The PDK used here is IHP SG13G2 with a modified .lib file: the timing, capacitance and power values were changed, while the .lef, .gds and wire RC files are unchanged. All results below are for the modified .lib, and differ from what the original PDK gives.

**config.mk**
```make
export PLATFORM = ihp-sg13g2
export DESIGN_NAME = mem_wb_stage_v2
export DESIGN_NICKNAME = d
export VERILOG_FILES = /design/src/rtl/mem_wb_stage_v2_pkg.sv /design/src/rtl/mem_wb_stage_v2_load_extender.sv /design/src/rtl/mem_wb_stage_v2.sv
export SDC_FILE = /design/constraint.sdc
export NUM_CORES = 1
export LEC_CHECK = 0
export ABC_AREA = 1
export BUFFER_PORTS_ARGS = -buffer_cell sg13g2_buf_4
export CAP_MARGIN = 20
export CELL_PAD_IN_SITES_DETAIL_PLACEMENT = 1
export CELL_PAD_IN_SITES_GLOBAL_PLACEMENT = 1
export CORE_MARGIN = 22
export CORE_UTILIZATION = 38
export CTS_CLUSTER_SIZE = 8
export DETAILED_ROUTE_END_ITERATION = 8
export GPL_TIMING_DRIVEN = 0
export LIB_FILES = /design/modified/sg13g2_stdcell_typ_1p20V_25C.lib
export PLACE_DENSITY_LB_ADDON = 0.1
export SYNTH_ARGS = -nofsm -noshare
export SYNTH_HDL_FRONTEND = slang
export SYNTH_SLANG_ARGS = --single-unit
export TNS_END_PERCENT = 5
```
**constraint.sdc**
```tcl
create_clock -name clock_i -period 3.8 [get_ports clock_i]
set_input_delay 0.76 -clock clock_i [delete_from_list [all_inputs] [get_ports clock_i]]
set_output_delay 0.76 -clock clock_i [all_outputs]
set_load 0.05 [all_outputs]
```
**src/rtl/mem_wb_stage_v2_pkg.sv**
```systemverilog
// mem_wb_stage_v2_pkg: shared widths and write-back / load-size encodings for the MEM/WB stage
package mem_wb_stage_v2_pkg;
    localparam int ADDRWIDTH = 7;
    localparam logic [1:0] WB_SEL_ALU = 2'b00;
    localparam logic [1:0] WB_SEL_MEM = 2'b01;
    localparam logic [1:0] WB_SEL_PC  = 2'b10;
    localparam logic [1:0] WB_SEL_INM = 2'b11;
    localparam logic [1:0] LD_BYTE    = 2'b00;
    localparam logic [1:0] LD_HALF    = 2'b01;
    localparam logic [1:0] LD_WORD    = 2'b10;
endpackage

```
**src/rtl/mem_wb_stage_v2_load_extender.sv**
```systemverilog
// load_extender: picks a little-endian byte/half lane of a memory word and sign/zero-extends it
module load_extender
    import mem_wb_stage_v2_pkg::*;
#(
    parameter int NB_DATA = 32
) (
    input  logic [NB_DATA-1:0] data,
    input  logic [1:0]         size,
    input  logic               is_unsigned,
    input  logic [1:0]         addr,
    output logic [NB_DATA-1:0] ext
);
    logic [7:0]  byte_sel;
    logic [15:0] half_sel;
    assign byte_sel = data[{addr, 3'b000} +: 8];
    assign half_sel = data[{addr[1], 4'b0000} +: 16];
    always_comb begin
        ext = size == LD_BYTE ? {{(NB_DATA-8){~is_unsigned & byte_sel[7]}}, byte_sel}
            : size == LD_HALF ? {{(NB_DATA-16){~is_unsigned & half_sel[15]}}, half_sel}
            : data;
    end
endmodule

```
**src/rtl/mem_wb_stage_v2.sv**
```systemverilog
// mem_wb_stage_v2: MEM/WB register with valid/flush/stall, WB mux, sticky halt, retire counter.
// Define LOAD_EXT_EN to enable sub-word load extraction.
module mem_wb_stage_v2
    import mem_wb_stage_v2_pkg::*;
#(
    parameter int NB_DATA   = 32,
    parameter int NB_REG    = 5,
    parameter int NB_PC     = ADDRWIDTH,
    parameter int NB_RETIRE = 16
) (
    input  logic                 clock_i,
    input  logic                 reset_i,
    input  logic                 enable_pipe_i,
    input  logic                 flush_i,
    input  logic                 valid_i,
    input  logic                 halt_detected_i,
    input  logic [NB_DATA-1:0]   mem_data_read_i,
    input  logic [NB_DATA-1:0]   alu_result_i,
    input  logic [NB_DATA-1:0]   data_inm_i,
    input  logic [NB_PC-1:0]     pc_i,
    input  logic [NB_REG-1:0]    write_register_i,
    input  logic [2:0]           wb_signals_i,
    input  logic [1:0]           load_size_i,
    input  logic                 load_unsigned_i,
    output logic [NB_REG-1:0]    write_register_o,
    output logic                 reg_write_o,
    output logic [NB_DATA-1:0]   wb_data_o,
    output logic                 valid_o,
    output logic                 halt_detected_o,
    output logic [NB_RETIRE-1:0] retired_count_o
);
    logic [NB_REG-1:0]    write_register_q;
    logic                 reg_write_q;
    logic [1:0]           mem_to_reg_q;
    logic [NB_DATA-1:0]   mem_data_q;
    logic [NB_DATA-1:0]   alu_q;
    logic [NB_DATA-1:0]   inm_q;
    logic [NB_PC-1:0]     pc_q;
    logic                 valid_q;
    logic                 halt_q;
    logic [NB_RETIRE-1:0] count_q;
    logic [NB_DATA-1:0]   load_data;
`ifdef LOAD_EXT_EN
    logic [1:0]           load_size_q;
    logic                 load_unsigned_q;
`endif

    // Halt freezes everything; flush only drops the valid bit and wins over stall and halt capture
    always_ff @(negedge clock_i or posedge reset_i) begin
        if (reset_i) begin
            write_register_q <= '0;
            reg_write_q      <= 1'b0;
            mem_to_reg_q     <= WB_SEL_ALU;
            mem_data_q       <= '0;
            alu_q            <= '0;
            inm_q            <= '0;
            pc_q             <= '0;
            valid_q          <= 1'b0;
            halt_q           <= 1'b0;
            count_q          <= '0;
`ifdef LOAD_EXT_EN
            load_size_q      <= LD_BYTE;
            load_unsigned_q  <= 1'b0;
`endif
        end else if (!halt_q) begin
            if (flush_i) begin
                valid_q <= 1'b0;
            end else if (enable_pipe_i) begin
                write_register_q <= write_register_i;
                reg_write_q      <= wb_signals_i[2];
                mem_to_reg_q     <= wb_signals_i[1:0];
                mem_data_q       <= mem_data_read_i;
                alu_q            <= alu_result_i;
                inm_q            <= data_inm_i;
                pc_q             <= pc_i;
                valid_q          <= valid_i;
                halt_q           <= halt_detected_i & valid_i;
`ifdef LOAD_EXT_EN
                load_size_q      <= load_size_i;
                load_unsigned_q  <= load_unsigned_i;
`endif
                if (valid_i && !(&count_q))
                    count_q <= count_q + 1'b1;
            end
        end
    end

`ifdef LOAD_EXT_EN
    load_extender #(.NB_DATA(NB_DATA)) u_load_extender (
        .data        (mem_data_q),
        .size        (load_size_q),
        .is_unsigned (load_unsigned_q),
        .addr        (alu_q[1:0]),
        .ext         (load_data)
    );
`else
    logic unused_load_ctrl;
    assign unused_load_ctrl = ^{load_size_i, load_unsigned_i};
    assign load_data = mem_data_q;
`endif

    always_comb begin
        wb_data_o = mem_to_reg_q == WB_SEL_ALU ? alu_q
                  : mem_to_reg_q == WB_SEL_MEM ? load_data
                  : mem_to_reg_q == WB_SEL_PC  ? {{(NB_DATA-NB_PC){1'b0}}, pc_q}
                  : inm_q;
    end

    assign write_register_o = write_register_q;
    assign reg_write_o      = reg_write_q & valid_q;
    assign valid_o          = valid_q;
    assign halt_detected_o  = halt_q;
    assign retired_count_o  = count_q;
endmodule

```
**ihp-sg13g2_excerpts/config.mk**
```make
# From ihp-sg13g2/config.mk (excerpt)
# A value set with ?= is a default, which the design's own settings replace.
export DONT_USE_CELLS += \
sg13g2_lgcp_1 \
sg13g2_sighold \
sg13g2_slgcp_1 \
sg13g2_dfrbp_2
export MIN_ROUTING_LAYER    ?= Metal2
export MAX_ROUTING_LAYER    ?= Metal5
```
**ihp-sg13g2_excerpts/tech.lef**
```lef
# From ihp-sg13g2/lef/sg13g2_tech.lef (excerpt)
LAYER Metal2
  TYPE ROUTING ;
  DIRECTION VERTICAL ;
  PITCH 0.48 ;
  WIDTH 0.20 ;
END Metal2
LAYER Metal3
  TYPE ROUTING ;
  DIRECTION HORIZONTAL ;
  PITCH 0.42 ;
  WIDTH 0.20 ;
END Metal3
LAYER Metal4
  TYPE ROUTING ;
  DIRECTION VERTICAL ;
  PITCH 0.48 ;
  WIDTH 0.20 ;
END Metal4
LAYER Metal5
  TYPE ROUTING ;
  DIRECTION HORIZONTAL ;
  PITCH 0.42 ;
  WIDTH 0.20 ;
END Metal5
# From ihp-sg13g2/lef/sg13g2_stdcell.lef (excerpt)
SITE CoreSite
  CLASS CORE ;
  SIZE 0.48 BY 3.78 ;
END CoreSite
```
**ihp-sg13g2_excerpts/setRC.tcl**
```tcl
# From ihp-sg13g2/setRC.tcl (excerpt)
# Resistance in kohm and capacitance in pF, per um of wire. Final timing uses extracted values instead.
set_layer_rc -layer Metal2 -resistance 2.53519E-03 -capacitance 1.69121E-04
set_layer_rc -layer Metal3 -resistance 1.54329E-03 -capacitance 1.82832E-04
set_layer_rc -layer Metal4 -resistance 6.31424E-04 -capacitance 1.66454E-04
set_layer_rc -layer Metal5 -resistance 6.84051E-04 -capacitance 8.57431E-05
set_wire_rc -signal -resistance 2.07259E-03 -capacitance 1.73072E-04
set_wire_rc -clock -resistance 2.48603E-03 -capacitance 1.44812E-04
```
**ihp-sg13g2_excerpts/modified/cells.lib**
```liberty
/* modified .lib (not the original values) */
/* An excerpt, not the whole library; the values are the modified ones that the flow read. It holds,
   for a selection of cell families, the type with the most instances after synthesis (run 1). The
   tables are samples, cut to their first index points. Everything else is left out. */
/* /design/modified/sg13g2_stdcell_typ_1p20V_25C.lib (modified) */
library (sg13g2_stdcell_typ_1p20V_25C) {
  delay_model : table_lookup;
  capacitive_load_unit (1,pf);
  leakage_power_unit : "1pW";
  time_unit : "1ns";
  voltage_unit : "1V";
  nom_voltage : 1.2;
  power_lut_template (POWER_7x7ds1) {
    variable_1 : input_transition_time;
    variable_2 : total_output_net_capacitance;
  }
  lu_table_template (TIMING_DELAY_7x7ds1) {
    variable_1 : input_net_transition;
    variable_2 : total_output_net_capacitance;
  }
  power_lut_template (passive_POWER_7x1ds1) {
    variable_1 : input_transition_time;
  }
  cell (sg13g2_a21oi_1) {
    area : 9.072;
    cell_leakage_power : 121.346;
    pin (Y) {
      direction : "output";
      function : "!((A1*A2)+B1)";
      timing () {
        related_pin : "A1";
        timing_sense : negative_unate;
        timing_type : combinational;
        cell_rise (TIMING_DELAY_7x7ds1) {
          index_1 ("0.0186, 0.0966");
          index_2 ("0.001, 0.0234, 0.039");
          values ( \
            "0.0342444, 0.130453, 0.196177", \
            "0.0530329, 0.154148, 0.220182" \
          );
        }
      }
      internal_power () {
        related_pin : "B1";
        rise_power (POWER_7x7ds1) {
          index_1 ("0.0186, 0.0966");
          index_2 ("0.001, 0.0234, 0.039");
          values ( \
            "0.00330717, 0.00396702, 0.00390615", \
            "0.00321951, 0.00360002, 0.00367084" \
          );
        }
      }
    }
    pin (A1) {
      direction : "input";
      capacitance : 0.00298378;
    }
    pin (A2) {
      direction : "input";
      capacitance : 0.003019;
    }
    pin (B1) {
      direction : "input";
      capacitance : 0.00284951;
    }
  }
  cell (sg13g2_buf_1) {
    area : 7.2576;
    cell_leakage_power : 133.484;
    pin (X) {
      direction : "output";
      function : "A";
      timing () {
        related_pin : "A";
        timing_sense : positive_unate;
        timing_type : combinational;
        cell_rise (TIMING_DELAY_7x7ds1) {
          index_1 ("0.0186, 0.0966, 0.174");
          index_2 ("0.001, 0.0234");
          values ( \
            "0.0417488, 0.0968646", \
            "0.0696984, 0.125352", \
            "0.0871819, 0.143454" \
          );
        }
      }
    }
    pin (A) {
      direction : "input";
      capacitance : 0.00226339;
    }
  }
  cell (sg13g2_dfrbpq_1) {
    area : 48.9888;
    cell_leakage_power : 469.675;
    pin (Q) {
      direction : "output";
      function : "IQ";
      timing () {
        related_pin : "CLK";
        timing_sense : non_unate;
        timing_type : rising_edge;
        cell_rise (TIMING_DELAY_7x7ds1) {
          index_1 ("0.0186, 0.0966");
          index_2 ("0.001, 0.0234");
          values ( \
            "0.201642, 0.285807", \
            "0.250109, 0.335016" \
          );
        }
      }
    }
    pin (CLK) {
      direction : "input";
      capacitance : 0.0034621;
      internal_power () {
        rise_power (passive_POWER_7x1ds1) {
          index_1 ("0.0186, 0.0966");
          values ( \
            "0.0121515, 0.0117266" \
          );
        }
      }
    }
    pin (D) {
      direction : "input";
      capacitance : 0.00177452;
    }
    pin (RESET_B) {
      direction : "input";
      capacitance : 0.00635832;
    }
    ff (IQ,IQN) {
      clear : "RESET_B'";
      clocked_on : "CLK";
      next_state : "D";
    }
  }
  cell (sg13g2_inv_1) {
    area : 5.4432;
    cell_leakage_power : 61.1131;
    pin (Y) {
      direction : "output";
      function : "!(A)";
      timing () {
        related_pin : "A";
        timing_sense : negative_unate;
        timing_type : combinational;
        cell_rise (TIMING_DELAY_7x7ds1) {
          index_1 ("0.0186, 0.0966, 0.174");
          index_2 ("0.001, 0.0234, 0.039");
          values ( \
            "0.0185082, 0.0764072, 0.115323", \
            "0.0358501, 0.114641, 0.155108", \
            "0.0445134, 0.144927, 0.190113" \
          );
        }
      }
    }
    pin (A) {
      direction : "input";
      capacitance : 0.00430117;
    }
  }
  cell (sg13g2_mux2_1) {
    area : 18.144;
    cell_leakage_power : 160.12;
    pin (X) {
      direction : "output";
      function : "(!S*A0)+(S*A1)";
      timing () {
        related_pin : "A0";
        timing_sense : positive_unate;
        timing_type : combinational;
        cell_rise (TIMING_DELAY_7x7ds1) {
          index_1 ("0.0186, 0.0966");
          index_2 ("0.001, 0.0234, 0.039");
          values ( \
            "0.087094, 0.164946, 0.213881", \
            "0.126244, 0.204463, 0.253504" \
          );
        }
      }
      internal_power () {
        related_pin : "S";
        rise_power (POWER_7x7ds1) {
          index_1 ("0.0186, 0.0966");
          index_2 ("0.001, 0.0234, 0.039");
          values ( \
            "0.00744295, 0.00775504, 0.00777759", \
            "0.00736805, 0.00766432, 0.00771221" \
          );
        }
      }
    }
    pin (A0) {
      direction : "input";
      capacitance : 0.00389277;
    }
    pin (A1) {
      direction : "input";
      capacitance : 0.00403845;
    }
    pin (S) {
      direction : "input";
      capacitance : 0.00707043;
    }
  }
  cell (sg13g2_nand2_1) {
    area : 7.2576;
    cell_leakage_power : 45.4975;
    pin (Y) {
      direction : "output";
      function : "!(A*B)";
      timing () {
        related_pin : "A";
        timing_sense : negative_unate;
        timing_type : combinational;
        cell_rise (TIMING_DELAY_7x7ds1) {
          index_1 ("0.0186, 0.0966, 0.174");
          index_2 ("0.001, 0.0234");
          values ( \
            "0.0206734, 0.0790429", \
            "0.0397721, 0.117857", \
            "0.0493032, 0.14861" \
          );
        }
      }
    }
    pin (A) {
      direction : "input";
      capacitance : 0.00412688;
    }
    pin (B) {
      direction : "input";
      capacitance : 0.00425871;
    }
  }
  cell (sg13g2_nor2_1) {
    area : 7.2576;
    cell_leakage_power : 64.6803;
    pin (Y) {
      direction : "output";
      function : "!(A+B)";
      timing () {
        related_pin : "A";
        timing_sense : negative_unate;
        timing_type : combinational;
        cell_rise (TIMING_DELAY_7x7ds1) {
          index_1 ("0.0186, 0.0966, 0.174");
          index_2 ("0.001, 0.0234, 0.039");
          values ( \
            "0.0335583, 0.138334, 0.210157", \
            "0.0524885, 0.163232, 0.235297", \
            "0.0627744, 0.184957, 0.257941" \
          );
        }
      }
    }
    pin (A) {
      direction : "input";
      capacitance : 0.00294946;
    }
    pin (B) {
      direction : "input";
      capacitance : 0.00283149;
    }
  }
  cell (sg13g2_o21ai_1) {
    area : 9.072;
    cell_leakage_power : 75.984;
    pin (Y) {
      direction : "output";
      function : "!((A1+A2)*B1)";
      timing () {
        related_pin : "A1";
        timing_sense : negative_unate;
        timing_type : combinational;
        cell_rise (TIMING_DELAY_7x7ds1) {
          index_1 ("0.0186, 0.0966, 0.174");
          index_2 ("0.001, 0.0234, 0.039");
          values ( \
            "0.0695152, 0.232572, 0.344223", \
            "0.0991622, 0.266273, 0.378219", \
            "0.118439, 0.295116, 0.407471" \
          );
        }
      }
    }
    pin (A1) {
      direction : "input";
      capacitance : 0.00370871;
    }
    pin (A2) {
      direction : "input";
      capacitance : 0.00367466;
    }
    pin (B1) {
      direction : "input";
      capacitance : 0.00353059;
    }
  }
  cell (sg13g2_or2_1) {
    area : 9.072;
    cell_leakage_power : 101.108;
    pin (X) {
      direction : "output";
      function : "(A+B)";
      timing () {
        related_pin : "A";
        timing_sense : positive_unate;
        timing_type : combinational;
        cell_rise (TIMING_DELAY_7x7ds1) {
          index_1 ("0.0186, 0.0966");
          index_2 ("0.001, 0.0234, 0.039");
          values ( \
            "0.0580577, 0.126011, 0.170747", \
            "0.0963363, 0.164829, 0.209619" \
          );
        }
      }
    }
    pin (A) {
      direction : "input";
      capacitance : 0.002765;
    }
    pin (B) {
      direction : "input";
      capacitance : 0.00257277;
    }
  }
  cell (sg13g2_xnor2_1) {
    area : 14.5152;
    cell_leakage_power : 165.552;
    pin (Y) {
      direction : "output";
      function : "!(A^B)";
      timing () {
        related_pin : "A";
        timing_sense : non_unate;
        timing_type : combinational;
        cell_rise (TIMING_DELAY_7x7ds1) {
          index_1 ("0.0186, 0.0966");
          index_2 ("0.001, 0.0234");
          values ( \
            "0.0440608, 0.150996", \
            "0.0663696, 0.177052" \
          );
        }
      }
    }
    pin (A) {
      direction : "input";
      capacitance : 0.00635262;
    }
    pin (B) {
      direction : "input";
      capacitance : 0.00574979;
    }
  }
}
```
Results with the modified .lib:
======== After elaboration in Yosys (flattened, before gate mapping) ========
Cells that the tools add are included.
storage, ports and cells
  bits in registers ....................... 129
  bits of input ports ..................... 120
  output and inout bits ................... 56
  logic and storage cells ................. 33
cells by class
  $add $sub $neg .......................... 1
  equality and inequality tests ........... 2
  mux-type cells .......................... 8
  bitwise logic cells ..................... 4
  reduce and logical (&&, ||, !) cells .... 8
operators with widths
  operator                                                          number
  32-bit two-way mux                                                3
  16-bit by 1-bit adder with 16-bit output (second input constant)  1
  16-bit AND reduction                                              1
  1-bit two-way mux                                                 5
  4-bit AND reduction                                               1
  3-bit AND reduction                                               1
  1-bit AND                                                         2
  2-bit by 1-bit == test with 1-bit output (second input constant)  1
  2-bit == test (second input constant)                             1
  2-bit zero test                                                   1
  1-bit inverter                                                    2
  2-bit AND reduction                                               1
  2-bit nonzero test                                                1
  1-bit logical AND                                                 1
  1-bit zero test                                                   1

======== Logic depth before layout (Yosys ltp) ========
Gate-level depths: netlist (run 1).
  depth after elaboration ................. 4
  depth in mapped cells ................... 12
  mapped depth without buffers ............ 10

======== Use of the excerpt's cells after synthesis (run 1) ========
cells by type
  cell type         number  area (um2)
  dfrbpq_1          129     6,319.6
  inv_1             94      511.7
  mux2_1            70      1,270.1
  nor2_1            69      500.8
  a21oi_1           62      562.5
  buf_1             31      225.0
  o21ai_1           26      235.9
  nand2_1           26      188.7
  xnor2_1           9       130.6
  or2_1             2       18.1
  other types (14)  79      835.2
  total             597     10,798.1

Results with the modified .lib:
==> results summary, run 1 <==
By startpoint and endpoint, the worst setup path is classified as flip-flop to output pin. The worst slack at placement is -0.313 ns. The number of warnings issued by yosys came out at 1.

In the global route stage, overall resource usage came out at 0.0940. The number of max-slew violations in the final report was 0. The depth of the most critical reg-to-reg path came out at 12. After legalization and detailed placement, the total HPWL measured between 20 and 25 mm.

The max-capacitance violation count came out at 0. Fill cells in the final layout number 1800. The register area share after synthesis is 0.585. Synthesis instantiated 24 different standard cells from the library. For this run, the share of the core covered by cells in the final layout is 0.587. Once placement finished, the instance area stood at ~14000 um^2. The net switching power is 2.43 mW. The hold violation total from the final report is 0.

The worst vdd rail ir drop is about 0.0074 V. The largest net degree at the start of global routing is 17. The number of nets handed over by synthesis was 717.

The worst setup path is launched from a flip-flop. The number of instances in the synthesized netlist is between 500 and 600. The total power consumption of the routed design came out at 7.46 mW. Final hold analysis gives a worst-case slack of around 0.34 ns. The number of H-tree levels came out at 5. The final reports fail on max-fanout violations, negative setup slack. The final setup TNS is -1.04 ns.

The terminus of the critical flop-to-flop path is retired_count_o[2]. The number of max-fanout violations in the final report came out at 1. The boundary pin count came out at approximately 180. The maximum fanout count along the critical path is 8.

The slowest stage of the critical path is the dfrbpq_2 cell. The area share of the largest cell type after synthesis is 0.585. On the final layout, the worst clock skew is ~0.011 ns. The clock latency of the later-clocked register in the worst-skew pair came out at 0.33 ns.

The reg-to-reg critical path startpoint is retired_count_o[1]. The slew at the pin closest to its max-slew limit came out at roughly 0.3 ns. The share of power burned in registers came out at 0.414. The clock transition at the register clock pins on the worst setup and hold paths after CTS came out at 0.02 ns.

In the post-synthesis netlist, the biggest area contributors are dfrbpq_1, mux2_1, a21oi_1. The dominant register cell in the synthesized netlist is dfrbpq_1. The cell area after synthesis is ~11000 um^2. The tightest min-delay check is of the flip-flop to flip-flop type. By count the netlist is led by dfrbpq_1, inv_1, mux2_1.

Of the total power, the share spent switching nets is 0.325. The total iterations of the first detailed-routing run came out at 4. For the worst setup path, the data required time is slightly above 3 ns. For this run, design rule violations remaining after detail routing come to 0.

STA classifies the critical path endpoint as an output pin. The routed layout has between 5000 and 6000 vias. The worst slew margin relative to its limit is 0.879.

The final net count is about 1100. The first routing iteration left ~180 violations. The number of global-route vias before repair came to 6193. The average cell area after synthesis is ~18 um^2.

The congestion estimate from routability-driven global placement came to ~0.55. The flip-flop and latch count after synthesis came out at ~130. The total of buffers placed on input and output ports is 172.

The well tap count is 0. The count of endpoints failing setup in the final report came out at 32. For this configuration, the core starts out at a cell density of 0.385.

The largest area contributor in the netlist is dfrbpq_1. The floorplan step set the die width to roughly 210 um. The layout overhead on the synthesized area came out at 52.4%. The cell count after placement came out at between 800 and 900.

The power per cell area is ~450 nW/um^2. The number of rows in the core area is 44. The startpoint of the worst setup timing path is mem_to_reg_q[1]. Yosys instantiated no cell more often than dfrbpq_1. The initial antenna violation count came out at 0.

Traced cell by cell, the critical path runs through buf_8 -> buf_16 -> buf_1 -> buf_8 -> nand2_1 -> o21ai_1 -> a22oi_1 -> inv_1 -> buf_4. Summed over all cells, the static leakage comes to about 740 nW. In this run, CTS created clock tree buffers numbering between 40 and 50. The end point of the critical path is wb_data_o[15]. Of the total power, the clock network draws 0.269. The floorplan die area came out at 45200 um^2. The register-to-register setup slack came out at ~1.7 ns. The per-cell routed wire length is 30.9 um. The vertical extent of the die came out at ~210 um. The placeable core region is between 20000 and 30000 um^2. Setup repair after global routing could not meet its margin everywhere. The global-route wire length before repair came out at 46.8 mm. The CTS tree is built. For this run, the slowest stage of the critical path takes about 0.24 ns. The data arrival at the endpoint of the critical path is 3.12 ns. The worst setup slack after layout is -0.0759 ns. The number of buffers between clock root and the deepest sink came out at 3. Internal power comes to about 5 mW. The total inserted antenna cells came out at 0. The share of power burned in combinational logic is 0.316. The share of post-route cells with drive strength above 1 came out at 0.265. The vias per cell is between 5 and 6. Counting stages on the worst path, the most repeated cell is buf_8. The final layout contains routed wiring with a total length of 31.3 mm. The total overflow left after global routing is 0. The residual antenna-violating net count after detailed routing is 0. The cell area after layout is about 16000 um^2. The number of sinks on the clock net came out at approximately 130.

The cell sitting at the root of the clock tree is a buf_8. In this run, post-CTS hold repair placed 0 buffers. The run finished, with violations left. The non-filler instance count after layout came out at 1014.
-- metal layers --
metal   vias to the layer above  wire (um)  track usage
Metal1                     2902          -            -
Metal2                     2563      17300        0.244
Metal3                       95      13200        0.142
Metal4                        0        773      0.00287
Metal5                        -          0            0
-- how the worst min path moves through the flow --
stage | start | to | cells after the start
after floorplan | load_data[24] | load_data[24] | 2
after global placement | load_data[25] | load_data[25] | 2
after detailed placement | pc_q[5] | pc_q[5] | 2
after CTS | pc_q[2] | pc_q[2] | 2
after global routing | pc_q[5] | pc_q[5] | 2
final | pc_q[5] | pc_q[5] | 2
-- cells in the final DEF (no fill, tap or decap), drive strengths merged, types with 17 or more instances in the layout --
| master | count |
|---|---|
| o21ai | 26 |
| a22oi | 33 |
| a21oi | 63 |
| mux2 | 70 |
| inv | 224 |
| nor2 | 71 |
| nor2b | 17 |
| dfrbpq | 129 |
| nand2 | 27 |
| buf | 321 |
-- sequential cells by signal, indices dropped and copies added, names as in the netlist --
signal	flops
alu_q	32
halt_detected_o	1
inm_q	32
load_data	32
mem_to_reg_q	2
pc_q	7
reg_write_q	1
retired_count_o	16
valid_o	1
write_register_o	5
-- cells by family after synthesis --
group / synth area share
compound gates: 0.108
xor+xnor: 0.0121
buf+inv: 0.0719
flops: 0.585
mux: 0.118
simple gates: 0.105
-- worst max-delay path, delay by kind of cell (launching register included) --
family	cells	cell delay [ns]
DFF	1	0.24
AOI/OAI and AO/OA	2	0.11
and+or+nand+nor	1	0.06
buffers and inverters	6	0.48
-- power by group through the flow --
stage                     Clock, mW  Combinational (mW)  Sequential (mW)
after global placement        0.182                2.05             3.08
after global routing           2.15                2.53             3.13
after detailed placement      0.182                2.12             3.10
after CTS                      2.00                2.32             3.09
final                          2.01                2.36             3.09
after floorplan               0.182                1.26             3.18
-- cell type report --
type	count	area (um^2)	area share
Clock inverter	130	708	0.0430
Timing Repair Buffer	240	3350	0.203
Clock buffer	49	1500	0.0914
Buffer	32	328	0.0200
Inverter	94	528	0.0321
Multi-Input combinational cell	340	3720	0.226
Sequential cell	129	6320	0.384
-- repair_timing --
item | CTS | global route
gates cloned | 0 | 0
setup buffers | 8 | 8
endpoints found under the hold margin | 0 | 0
pin swaps | 6 | 11
setup endpoints to repair | 33 | 35
gates resized for setup | 64 | 19
Power figures use the tool's default switching activity.
==> run 2: changes to the inputs <==
ABC_AREA = unset   (was 1)
CORE_UTILIZATION = 39   (was 38)
GPL_TIMING_DRIVEN = unset   (was 0)
Results with the modified .lib:
==> run 2 against run 1 <==
  * The run ends with max-fanout violations unresolved
  * Worst hold slack better by 0.019 ns
  * Cell area fell by 3.5%
  * Via count decreased by 19%
  * Sequential power decreased by 32%
  * Combinational power is 91% lower
  * Sequential cell count did not move
  * Non-clock buffer count decreased by 25
  * Clock power barely moved
  * Die area fell by 3.8%
  * Largest power group unchanged
==> results summary, run 2 <==
The total iterations of the first detailed-routing run came to 4 (unchanged). The floorplan die area came out at 43500 um^2 (-3.8%). The number of instances in the synthesized netlist is 437 (-27%). In the synthesized netlist, the cells that appear most often are mux2_1, dfrbpq_1, nand2_1. The max-capacitance violation count came out at 0 (unchanged). The layout overhead on the synthesized area came out at 50.7%. The number of rows in the core area is 43 (-2.3%). The number of global-route vias before repair came out at 5296 (-14%). The boundary pin count came to 176 (unchanged).

The worst slew margin relative to its limit is 0.888 (+0.00882). The global-route usage over all layers is 0.0791 (-0.0149). The final net count is 956 (-16%).

Setup repair after global routing could not meet its margin everywhere. The instance area at placement is 13400 um^2 (-1.8%). The maximum fanout count along the critical path came out at 6 (-2).

The number of warnings issued by yosys is 1 (unchanged). The initial standard-cell utilization of the core is 0.395 (+0.00996). The clock latency of the later-clocked register in the worst-skew pair came to 0.33 ns (about the same).

The post-detailed-placement half-perimeter wirelength came out at 18.6 mm (-21%). The iteration-0 DRC count of the detailed router is 178 (-1.7%). The number of design rule violations left after detail routing is 0 (unchanged). The register area share after synthesis is 0.599 (+0.0138).

The terminus of the critical flop-to-flop path is retired_count_o[5]. The worst slack at placement came to 0.119 ns (+0.433 ns). The vias per cell is 5.40 (-1.5%).

The static leakage power came out at 714 nW (-4.0%). The total of buffers placed on input and output ports came out at 172 (unchanged). The initial antenna violation count is 0 (unchanged). The flow ran to the end, but the final reports show violations. The largest area contributor in the netlist is dfrbpq_1. The number of buffers added by the clock tree synthesis step came to 49 (unchanged).

The number of buffers between clock root and the deepest sink is 3 (unchanged). In the post-synthesis netlist, the cell with the most instances is mux2_1. The per-cell routed wire length came out at 30.1 um (-2.7%).

The power per cell area was 271 nW/um^2 (-40%). The final reports fail on max-fanout violations. The library cells used most frequently in the layout, excluding fill and tap cells, are buf_4, inv_1, mux2_1. The share of post-route cells with drive strength above 1 is 0.316 (+0.0509).

The width of the chip is 208 um (-1.9%). The hold-critical path endpoint is retired_count_o[3]. The aggregate routed wire length came out at 25.1 mm (-20%). The cell area after layout came to 15900 um^2 (-3.5%). The register-to-register setup slack is 2.53 ns (+0.79 ns). The via total after detailed routing is 4511 (-19%).

The global-route wire length before repair is 38.3 mm (-18%). The largest net degree at the start of global routing is 17 (unchanged). The worst setup slack after layout is 0.00101 ns (+0.0769 ns).

The number of H-tree levels is 5 (unchanged). The share of the core filled with cells in the final layout is 0.596 (+0.00819). The data arrival at the endpoint of the critical path is 3.04 ns (-0.08 ns).

The worst setup path is launched from a flip-flop. The cell area after synthesis came to 10500 um^2 (-2.3%). The post-synthesis cell type count came to 24 (unchanged). The library cell used as clock root buffer is buf_8.

The net count after synthesis was 557 (-22%). The count of endpoints failing setup in the final report came out at 0 (-100%). The startpoint identified for the worst hold timing path is retired_count_o[3]. The CTS tree is built.

The total inserted antenna cells came out at 0 (unchanged). The flip-flop and latch count after synthesis is 129 (unchanged). The critical path is of the flip-flop to output pin type.

The aggregate global routing overflow is 0 (unchanged). The tightest min-delay check is of the flip-flop to flip-flop type. The number of sinks on the clock net came out at 129 (unchanged). The instance count along the most critical hold path is 2 (unchanged). The worst vdd rail ir drop was 0.00211 V (-71%).

The data required time of the worst path came to 3.04 ns (about the same). The slew at the pin closest to its max-slew limit is 0.281 ns (-0.0221 ns). The well tap count was 0 (unchanged). The reg-to-reg critical path startpoint is retired_count_o[8]. The area share of the largest cell type after synthesis is 0.599 (+0.0138). The hold violation total from the final report came out at 0 (unchanged). Among all flip-flop cells after synthesis, the most frequent one is dfrbpq_1. The number of inserted filler cells in the final layout was 1576 (-12%). Yosys attributes the largest share of cell area to dfrbpq_1, mux2_1, mux4_1. The routability congestion estimate came out at 0.557 (+1.4%). The vertical extent of the die is 208 um (-1.9%).

The placeable core region came out at 26700 um^2 (-4.8%). The depth of the most critical reg-to-reg path came out at 4 (-8). The worst setup path is captured at an output pin.

The number of max-fanout violations in the final report is 1 (unchanged). Leaving out fill and tap cells, the most frequent cell in the layout is buf_4. The number of max-slew violations in the final report came out at 0 (unchanged). The residual antenna-violating net count after detailed routing was 0 (unchanged). The final clock skew came to 0.0127 ns (+0.00189 ns). The average cell area after synthesis came out at 24.1 um^2 (+33%). The clock transition at the register clock pins on the worst setup and hold paths after CTS is 0.02 ns (about the same).
run 2: repair_timing:
item	CTS	global route
gates cloned	0	0
resized for setup	27	3
endpoints found under the setup margin	31	32
setup buffers	5	1
pin swaps	5	5
hold buffers	0	0
run 2: worst max-delay path, stage by stage (launching register included):
cell and delay [ns]:
dfrbpq_2 0.25, buf_8 0.08, buf_8 0.07, mux2_1 0.15, nand2_1 0.05, o21ai_1 0.07, buf_4 0.15
run 2: logic make-up after synthesis:
group           count (synthesis)  share of synthesized area
compound gates                 39                     0.0354
buf+inv                        43                     0.0292
flops                         129                      0.599
simple gates                   74                     0.0630
mux                           148                      0.268
xor+xnor                        4                    0.00550
run 2: cell type report:
class	instances	area, um^2	share of cell area
Timing Repair Buffer	247	3340	0.210
Sequential cell	129	6320	0.398
Inverter	15	88.9	0.00559
Multi-Input combinational cell	265	3920	0.247
Clock buffer	49	1500	0.0946
Clock inverter	130	708	0.0445
run 2: routing by layer:
layer   share of wire  global-route usage  wire length [um]
Metal5              0                   0                 0
Metal4         0.0030                   0                76
Metal3           0.45               0.126             11400
Metal2           0.54               0.198             13700
run 2: worst max-delay path by stage:
stage / startpoint / to / slack, ns / depth (start not counted)
6_report: mem_to_reg_q[1] / wb_data_o[15] / 0.001 / 6
5_1_grt: mem_to_reg_q[1] / wb_data_o[20] / -0.10 / 6
4_1_cts: mem_to_reg_q[0] / wb_data_o[4] / -0.01 / 3
3_5_place_dp: enable_pipe_i / inm_q[0] / 0.12 / 7
3_3_place_gp: enable_pipe_i / alu_q[17] / 0.14 / 7
2_1_floorplan: mem_to_reg_q[1] / wb_data_o[20] / 0.08 / 5
run 2: stage by stage:
stage | instances | hold WS, ns | setup TNS [ns] | power, mW
2_1_floorplan | 437 | 0.378 | 0 | 2.39
3_3_place_gp | 651 | 0.338 | 0 | 2.50
3_5_place_dp | 651 | 0.347 | 0 | 2.51
4_1_cts | 834 | 0.356 | -0.0708 | 4.31
5_1_grt | 835 | 0.381 | -1.96 | 4.47
6_report | 835 | 0.354 | 0 | 4.30
run 2: power breakdown:
| group | internal (mW) | switching [mW] |
|---|---|---|
| sequential | 2.08 | 0.0195 |
| clock | 1.16 | 0.822 |
| combinational | 0.113 | 0.107 |
| total | 3.35 | 0.949 |
